**src/rtl/mac_align_pkg.sv**
```systemverilog
// Shared definitions for the MAC alignment path.
//   EXP_W / PP_W / ALN_W : exponent, denorm partial product and aligned widths
//   SHIFT_LIMIT          : exponent difference at which an aligned term is fully shifted out
//   LD_POS               : bit position of the fraction LSB inside the aligned magnitude
//   term_t               : one buffered partial product {pp, exp}
//   sched_state_t        : group scheduler states
//   umax()               : unsigned exponent maximum
package mac_align_pkg;

    localparam int EXP_W       = 6;
    localparam int PP_W        = 4;
    localparam int ALN_W       = 15;
    localparam int SHIFT_LIMIT = 12;
    localparam int LD_POS      = 11;
    localparam int COST_W      = 51;

    // Fixed cost figure reported by the align unit and forwarded by its users.
    localparam logic [COST_W-1:0] ALIGN_COST = 51'd1487;

    typedef struct packed {
        logic [PP_W-1:0]  pp;
        logic [EXP_W-1:0] exp;
    } term_t;

    typedef enum logic [1:0] {
        S_LOAD  = 2'd0,
        S_ALIGN = 2'd1,
        S_DONE  = 2'd2
    } sched_state_t;

    function automatic logic [EXP_W-1:0] umax(input logic [EXP_W-1:0] a,
                                              input logic [EXP_W-1:0] b);
        return (a > b) ? a : b;
    endfunction

endpackage

```
**src/rtl/align_CG2_NOclkGating.sv**
```systemverilog
// Combinational alignment of one denormalised partial product to a group exponent.
//   denorm_pp : {sign, ld, frac[1:0]}
//   exp       : exponent of denorm_pp
//   max_exp   : exponent to align to (never smaller than exp)
//   align_pp  : two's-complement aligned value, magnitude {ld,frac} placed at LD_POS
//               and shifted right by max_exp-exp; zero once the shift reaches SHIFT_LIMIT
//   number    : fixed cost figure of this unit
module align_CG2_NOclkGating
    import mac_align_pkg::*;
(
    input  logic [PP_W-1:0]   denorm_pp,
    input  logic [EXP_W-1:0]  exp,
    input  logic [EXP_W-1:0]  max_exp,
    output logic [ALN_W-1:0]  align_pp,
    output logic [COST_W-1:0] number
);

    logic [EXP_W-1:0] exp_diff;
    logic [ALN_W-2:0] mag;
    logic [ALN_W-2:0] shifted;

    assign exp_diff = max_exp - exp;
    assign mag      = {denorm_pp[PP_W-2:0], {LD_POS{1'b0}}};
    assign shifted  = (exp_diff >= EXP_W'(SHIFT_LIMIT)) ? '0 : (mag >> exp_diff);
    assign align_pp = denorm_pp[PP_W-1] ? -{1'b0, shifted} : {1'b0, shifted};
    assign number   = ALIGN_COST;

endmodule

```
**src/rtl/align_group_scheduler.sv**
```systemverilog
// Collects N partial products, finds their maximum exponent, aligns each term
// through one shared align unit and accumulates the signed group sum.
//   clk, rst_n            : clock, asynchronous active-low reset
//   in_valid/in_ready     : term handshake, in_pp / in_exp carry the term
//   out_valid/out_ready   : group result handshake
//   out_sum               : signed sum of the N aligned terms (ALN_W+log2(N) bits)
//   out_exp               : group maximum exponent, the scale of out_sum
//   busy                  : a group is partially loaded or being processed
//   number                : cost figure of the shared align unit
module align_group_scheduler
    import mac_align_pkg::*;
#(
    parameter int N = 4
) (
    input  logic                       clk,
    input  logic                       rst_n,
    input  logic                       in_valid,
    output logic                       in_ready,
    input  logic [PP_W-1:0]            in_pp,
    input  logic [EXP_W-1:0]           in_exp,
    output logic                       out_valid,
    input  logic                       out_ready,
    output logic [ALN_W+$clog2(N)-1:0] out_sum,
    output logic [EXP_W-1:0]           out_exp,
    output logic                       busy,
    output logic [COST_W-1:0]          number
);

    localparam int ACC_W = ALN_W + $clog2(N);
    localparam int CNT_W = $clog2(N);
    localparam logic [CNT_W-1:0] LAST = CNT_W'(N - 1);

    sched_state_t     state, state_nxt;
    logic [CNT_W-1:0] cnt, idx;
    logic [EXP_W-1:0] max_exp;
    logic [ACC_W-1:0] acc;
    term_t            grp_buf [N];
    term_t            cur_term;
    logic [ALN_W-1:0] align_pp;
    logic             in_xfer;

    // NOTE: state-holding processes use non-blocking assignments only, so every
    // flop samples the values from before the edge regardless of process order.
    always_ff @(posedge clk or negedge rst_n) begin
        if (!rst_n) state <= S_LOAD;
        else        state <= state_nxt;
    end

    // NOTE: every output of this block gets a default before the case, so no
    // path leaves a signal unassigned and no latch is inferred.
    always_comb begin
        state_nxt = state;
        in_ready  = 1'b0;
        out_valid = 1'b0;
        case (state)
            S_LOAD: begin
                in_ready = 1'b1;
                if (in_valid && cnt == LAST) state_nxt = S_ALIGN;
            end
            S_ALIGN: begin
                if (idx == LAST) state_nxt = S_DONE;
            end
            S_DONE: begin
                out_valid = 1'b1;
                if (out_ready) state_nxt = S_LOAD;
            end
            default: state_nxt = S_LOAD;
        endcase
    end

    assign in_xfer = in_valid & in_ready;

    always_ff @(posedge clk or negedge rst_n) begin
        if (!rst_n) begin
            cnt     <= '0;
            idx     <= '0;
            max_exp <= '0;
            acc     <= '0;
        end else begin
            case (state)
                S_LOAD: begin
                    if (in_xfer) begin
                        max_exp <= (cnt == '0) ? in_exp : umax(max_exp, in_exp);
                        if (cnt == LAST) begin
                            cnt <= '0;
                            idx <= '0;
                            acc <= '0;
                        end else begin
                            cnt <= cnt + CNT_W'(1);
                        end
                    end
                end
                S_ALIGN: begin
                    acc <= acc + {{(ACC_W-ALN_W){align_pp[ALN_W-1]}}, align_pp};
                    idx <= idx + CNT_W'(1);
                end
                default: ;
            endcase
        end
    end

    // NOTE: the group buffer has no reset; every entry is written during LOAD
    // before ALIGN reads it, so its power-up contents are never observed.
    always_ff @(posedge clk) begin
        if (in_xfer) grp_buf[cnt] <= '{pp: in_pp, exp: in_exp};
    end

    assign cur_term = grp_buf[idx];

    align_CG2_NOclkGating u_align (
        .denorm_pp (cur_term.pp),
        .exp       (cur_term.exp),
        .max_exp   (max_exp),
        .align_pp  (align_pp),
        .number    (number)
    );

    assign out_sum = acc;
    assign out_exp = max_exp;
    assign busy    = (state != S_LOAD) || (cnt != '0);

endmodule

```
**config.mk**
```make
export PLATFORM = asap7
export DESIGN_NAME = align_group_scheduler
export DESIGN_NICKNAME = d
export VERILOG_FILES = /design/src/rtl/mac_align_pkg.sv /design/src/rtl/align_CG2_NOclkGating.sv /design/src/rtl/align_group_scheduler.sv
export SDC_FILE = /design/constraint.sdc
export NUM_CORES = 1
export LEC_CHECK = 0
export ABC_CLOCK_PERIOD_IN_PS = 755
export BUFFER_PORTS_ARGS = -buffer_cell BUFx2_ASAP7_75t_R
export CAP_MARGIN = 0
export CORE_MARGIN = 2
export CORE_UTILIZATION = 30
export CORNER = BC
export CTS_CLUSTER_DIAMETER = 10
export DETAILED_ROUTE_END_ITERATION = 7
export PLACE_DENSITY = 0.53
export RECOVER_POWER = 25
export SETUP_SLACK_MARGIN = 30.0
export SYNTH_ARGS = -nofsm -noshare
export SYNTH_HDL_FRONTEND = slang
export SYNTH_SLANG_ARGS = --single-unit
```
**constraint.sdc**
```tcl
# times in ps, capacitances in fF
create_clock -name clk -period 755 [get_ports clk]
set_input_delay 151 -clock clk [delete_from_list [all_inputs] [get_ports clk]]
set_output_delay 151 -clock clk [all_outputs]
set_load 5 [all_outputs]
```
==> impl_metrics.toml, run 1 <==
[critical_path]
cp.arrival_ps = 673
worstPathMaxFanout = 13
cp.required_ps = 792
endpoint_kind = "register"
criticalPathCategory = "register to register"
start_kind = "register"

[floorplan]
die_area_sq_um = 439
ios = 91
die_x_um = 20.9
start_util_pct = 30.5
fp.coreArea_sq_um = 282
rows = 62
die_h_um = 20.9

[final_layout]
drive_gt1_share_pct = 28.5
fin_nets = 783
synthToLayoutAreaGrowth_pct = 7.79
n_fill_cell = 1431
diodes = 0
stdcell_count = 895

[route]
drt-vias-per-instance = 7.00
wl_per_cell_um = 2.15
via_count = 6267
route.detailed.drc = 0
wirelength_mm = 1.92
antenna_left = 0
drt_pre_antenna_iters = 4
drtIter0Drc = 151

[yosys]
syn_avg_cell_area_sq_um = 0.120
ys_types = 46
synth_common_cells = "AO21x1 (85), BUFx2 (74), INVx1 (57), NOR2x1 (57), NAND2x1 (47)"
yosys_warnings = 1
async_flop_share_pct = 42.0
syn_area_sq_um = 86.1
synth.most_common_cell = "AO21x1"
ys_ff_latch = 69
yosys.area.top_type_share_pct = 13.5
ys_top_cells_by_area = "DFFHQNx1 (14%), DFFASRHQNx1 (13%), AO21x1 (8.6%)"
synth-main-ff-cell = "DFFHQNx1"
yosys.area.top_type = "DFFHQNx1"
yosysSeqAreaShare_pct = 26.3
synthCells = 715

[clocking]
cts_buffers = 9
post_cts_resized = 0
clk_path_buf_depth = 2
cts_sinks = 69
clk_latency_ps = 50
clockRootBuffer = "BUFx4"
clkTransAtPathRegs_ps = 23
cts_tree = "done"
htreeDepth = 3
ctsHoldBuffers = 0
cts_setup_buffers = 0

[sta]
setup_viol = 0
finalCritPeriodShare_pct = 84.2
final-hold-violation-count = 0
rsz0062_at_grt = "no"
tightestPinTransition_ps = 145
max_freq_ghz = 1.57
fin_skew_ps = 3.71
slew_viol_final = 0
maxSlewHeadroom_pct = 54.6
tns_ps = 0
min_period_ps = 635
setup_slack_ps = 120

[global_route]
grt_max_degree = 30
grt_pass1_vias = 5676
overflow = 0
grtUsageTotal_pct = 5.31
grt_first_pass_wirelength_mm = 3.01

[place]
dp.cells = 879
place_congestion = 0.559
dp_hpwl_mm = 1.50
port_buffers = 39
preCtsSetupSlack_ps = 125

[flow_run]
drv_cap = 0

[hold_path]
hp-class = "register to register"

[status]
run_status = "completed"
==> registers in the layout (all words and copies together) (netlist names) <==
| name | flops |
|---|---|
| state | 2 |
| grp_buf | 40 |
| cnt | 2 |
| idx | 2 |
| out_sum | 17 |
| out_exp | 6 |
==> metrics by stage <==
| stage | hold WS (ps) | cell area (sq um) | util, % |
|---|---|---|---|
| final | 45.7 | 92.8 | 32.9 |
| after global routing | 47.4 | 92.8 | 32.9 |
| after CTS | 46.0 | 92.8 | 32.9 |
| after detailed placement | 45.5 | 90.0 | 31.9 |
| after global placement | 45.6 | 90.0 | 31.9 |
| after floorplan | 41.4 | 89.5 | - |
==> worst max-delay path: stages, from the launching register on <==
cell and delay (ps):
DFFASRHQNx1 68, INVx1 37, OA211x2 44, OAI21x1 23, INVx3 9, AO221x1 27, AND2x2 19, FAx1 54
INVx1 15, AND4x1 21, AO32x1 31, NAND2x1 21, AND3x1 38, AND4x1 32, NOR2x1 12, XOR2x2 38
XNOR2x1 21, AO221x1 20, OA21x2 23, OA211x2 26, OA31x2 19, OA22x2 16
==> layout by cell type (no fill, tap or decap), types with 17 or more instances in the layout <==
cell type	n
XNOR2x2	22
NAND2x1	47
OA21x2	19
TIELOx1	43
DFFASRHQNx1	29
BUFx2	40
OAI21x1	17
INVx1	57
TIEHIx1	37
OA211x2	32
AND3x1	28
AO21x1	85
OR3x1	35
AND2x2	32
NOR2x1	57
OR2x2	20
DFFHQNx1	40
==> per-layer routing <==
layer | GRT usage, % | vias to the layer above | wire length, um
M1 | - | 2463 | -
M4 | 1.66 | 70 | 113
M7 | 0 | - | 0
M5 | 1.08 | 0 | 56
M2 | 12.1 | 3481 | 802
M6 | 0 | 0 | 0
M3 | 10.8 | 253 | 949
==> final cells by class <==
class / count / area, sq um / share of cell area (%)
clock inverters: 7 / 1.91 / 2.06
inverters: 58 / 2.57 / 2.76
repair buffers: 42 / 3.09 / 3.33
multi-input cells: 506 / 54.6 / 58.8
tie cells: 80 / 3.50 / 3.77
clock buffers: 9 / 0.919 / 0.989
flip-flops and latches: 69 / 22.7 / 24.4
well taps: 124 / 3.62 / 3.90
==> kinds of logic (layout without fill, tap and decap cells) <==
family                   after synthesis  in the layout  synth area share [%]
AO/OA/AOI/OAI                        208            208                  27.9
XOR/XNOR                              30             30                  5.60
adder cells (fa/ha/maj)               15             15                  2.54
buffers and inverters                138            116                  10.2
flip-flops                            69             69                  26.3
other                                  2             80                 0.102
AND/OR/NAND/NOR                      253            253                  27.4
==> final timing paths <==
check | from | to | slack [ps] | cells after the start
max reg2reg | idx[1] | out_sum[16] | 120 | 21
min in group asynchronous | rst_n | out_sum[15] | 113 | 1
min reg2reg | out_sum[1] | out_sum[1] | 46 | 1
max in group asynchronous | rst_n | out_exp[3] | 611 | 1
min | out_sum[1] | out_sum[1] | 46 | 1
max | idx[1] | out_sum[16] | 120 | 21
Power of run 1 is left out: the tool's default activity adds up to more than one toggle a clock period on the data nets, which glitch-free logic cannot reach.
==> run 2: changes to the inputs <==
Settings changed: ABC_CLOCK_PERIOD_IN_PS 755 to 600.
Clock period 755 ps to 600 ps, I/O delays scaled along.
==> impl_metrics.toml, run 2 (synthesized netlist as in run 1, its figures left out) <==
[place]
port_buffers = 39
preCtsSetupSlack_ps = 16.4
place_congestion = 0.569
dp_hpwl_mm = 1.52

[sta]
tns_ps = 0
maxSlewHeadroom_pct = 52.2
rsz0062_at_grt = "no"
setup_viol = 0
fin_skew_ps = 3.18
whs_ps = 45.2
max_freq_ghz = 1.81
final-hold-violation-count = 0
slew_viol_final = 0
min_period_ps = 553
setup_slack_ps = 47.4
tightestPinTransition_ps = 153
finalCritPeriodShare_pct = 92.1

[final_layout]
synthToLayoutAreaGrowth_pct = 10.1
layout_common_cells = "AO21x1 (84), INVx1 (57), NOR2x1 (57)"
fin_nets = 808
multi_input_area_sq_um = 55.1
regMostFlops = "grp_buf"
n_fill_cell = 1423
largest_reg_flops = 40
drive_gt1_share_pct = 32.8
diodes = 0
regArea_sq_um = 22.7
layout_commonest_cell = "AO21x1"

[critical_path]
criticalPathCategory = "register to register"
endpoint_kind = "register"
worstPathMaxFanout = 7
cp.required_ps = 637
cp.arrival_ps = 589
start_kind = "register"

[clocking]
ctsHoldBuffers = 0
cts_buffers = 9
clk_path_buf_depth = 2
cts_sinks = 69
cts_tree = "done"
clk_latency_ps = 49
clkTransAtPathRegs_ps = 21
htreeDepth = 3
clockRootBuffer = "BUFx4"

[status]
run_status = "completed"

[global_route]
grtUsageTotal_pct = 5.31
grt_first_pass_wirelength_mm = 3.00
overflow = 0
grt_pass1_vias = 5683
grt_max_degree = 30

[route]
antenna_left = 0
route.detailed.drc = 0
via_count = 6159
wl_per_cell_um = 2.11
drt-vias-per-instance = 6.69
wirelength_mm = 1.94
drtIter0Drc = 150
drt_pre_antenna_iters = 4

[floorplan]
rows = 62
ios = 91
die_x_um = 20.9
fp.coreArea_sq_um = 282
die_h_um = 20.9
start_util_pct = 30.5
die_area_sq_um = 439

[flow_run]
drv_cap = 0

[hold_path]
hp-class = "register to register"
[run 2: cell types whose count changed in the layout (fill, tap and decap cells not counted), sizes merged]
| cell | change |
|---|---|
| INV | +3 |
| BUF | +26 |
| CKINVDC | -4 |
[run 2: through the flow]
step / cell area (sq um) / utilization (%) / std cells
global placement: 90.5 / 32.1 / 884
floorplan: 89.5 / - / 793
finish: 94.9 / 33.6 / 920
detailed placement: 90.5 / 32.1 / 884
CTS: 92.7 / 32.9 / 901
global route: 94.9 / 33.6 / 920
[run 2: area by class of cell]
class,count,area share [%]
multi-input combinational,506,58.0
sequential,69,23.9
timing repair buffer,67,5.73
tap,124,3.81
tie,80,3.69
inverter,58,2.71
clock buffer,10,1.21
clock inverter,6,0.922
[run 2: worst paths after layout]
check	startpoint	end	slack, ps	cells past startpoint
setup / recovery	idx[0]	out_sum[16]	47	23
hold / removal	out_sum[15]	out_sum[15]	45	1
setup reg to reg	idx[0]	out_sum[16]	47	23
hold reg to reg	out_sum[15]	out_sum[15]	45	1
max in group asynchronous	rst_n	out_exp[4]	490	1
min in group asynchronous	rst_n	out_sum[15]	84	1
[run 2: metal layers]
metal	part of all wire [%]	GRT usage [%]	wire length, um	vias up
M2	43	12.2	826	3334
M4	5.9	1.67	115	72
M1	-	-	-	2513
M6	0	0	0	0
M7	0	0	0	-
M5	2.9	1.23	57	0
M3	48	10.6	938	240
[run 2: timing repair]
action	4_1_cts	5_1_grt
setup buffers	1	17
gates resized for setup	3	16
cloned	0	2
endpoints found under the hold margin	0	0
setup endpoints to repair	4	6
pin swaps	1	23
[run 2: critical path, stage by stage (launching register included)]
cell	delay, ps
DFFASRHQNx1	51
BUFx10	22
NAND2x1	6
OA211x2	27
OAI21x1	21
INVx3	9
AO221x1	24
AND2x2	18
FAx1	14
INVx1	14
NAND3x1	20
NAND2x1	12
OR3x2	34
OR3x2	35
AO21x2	26
XNOR2x2	24
XNOR2x2	25
OR4x1	33
AO211x2	18
AND4x1	15
OA21x2	24
OA211x2	28
AOI211x1	11
OA22x2	20
Power of run 2 is left out for the same reason.
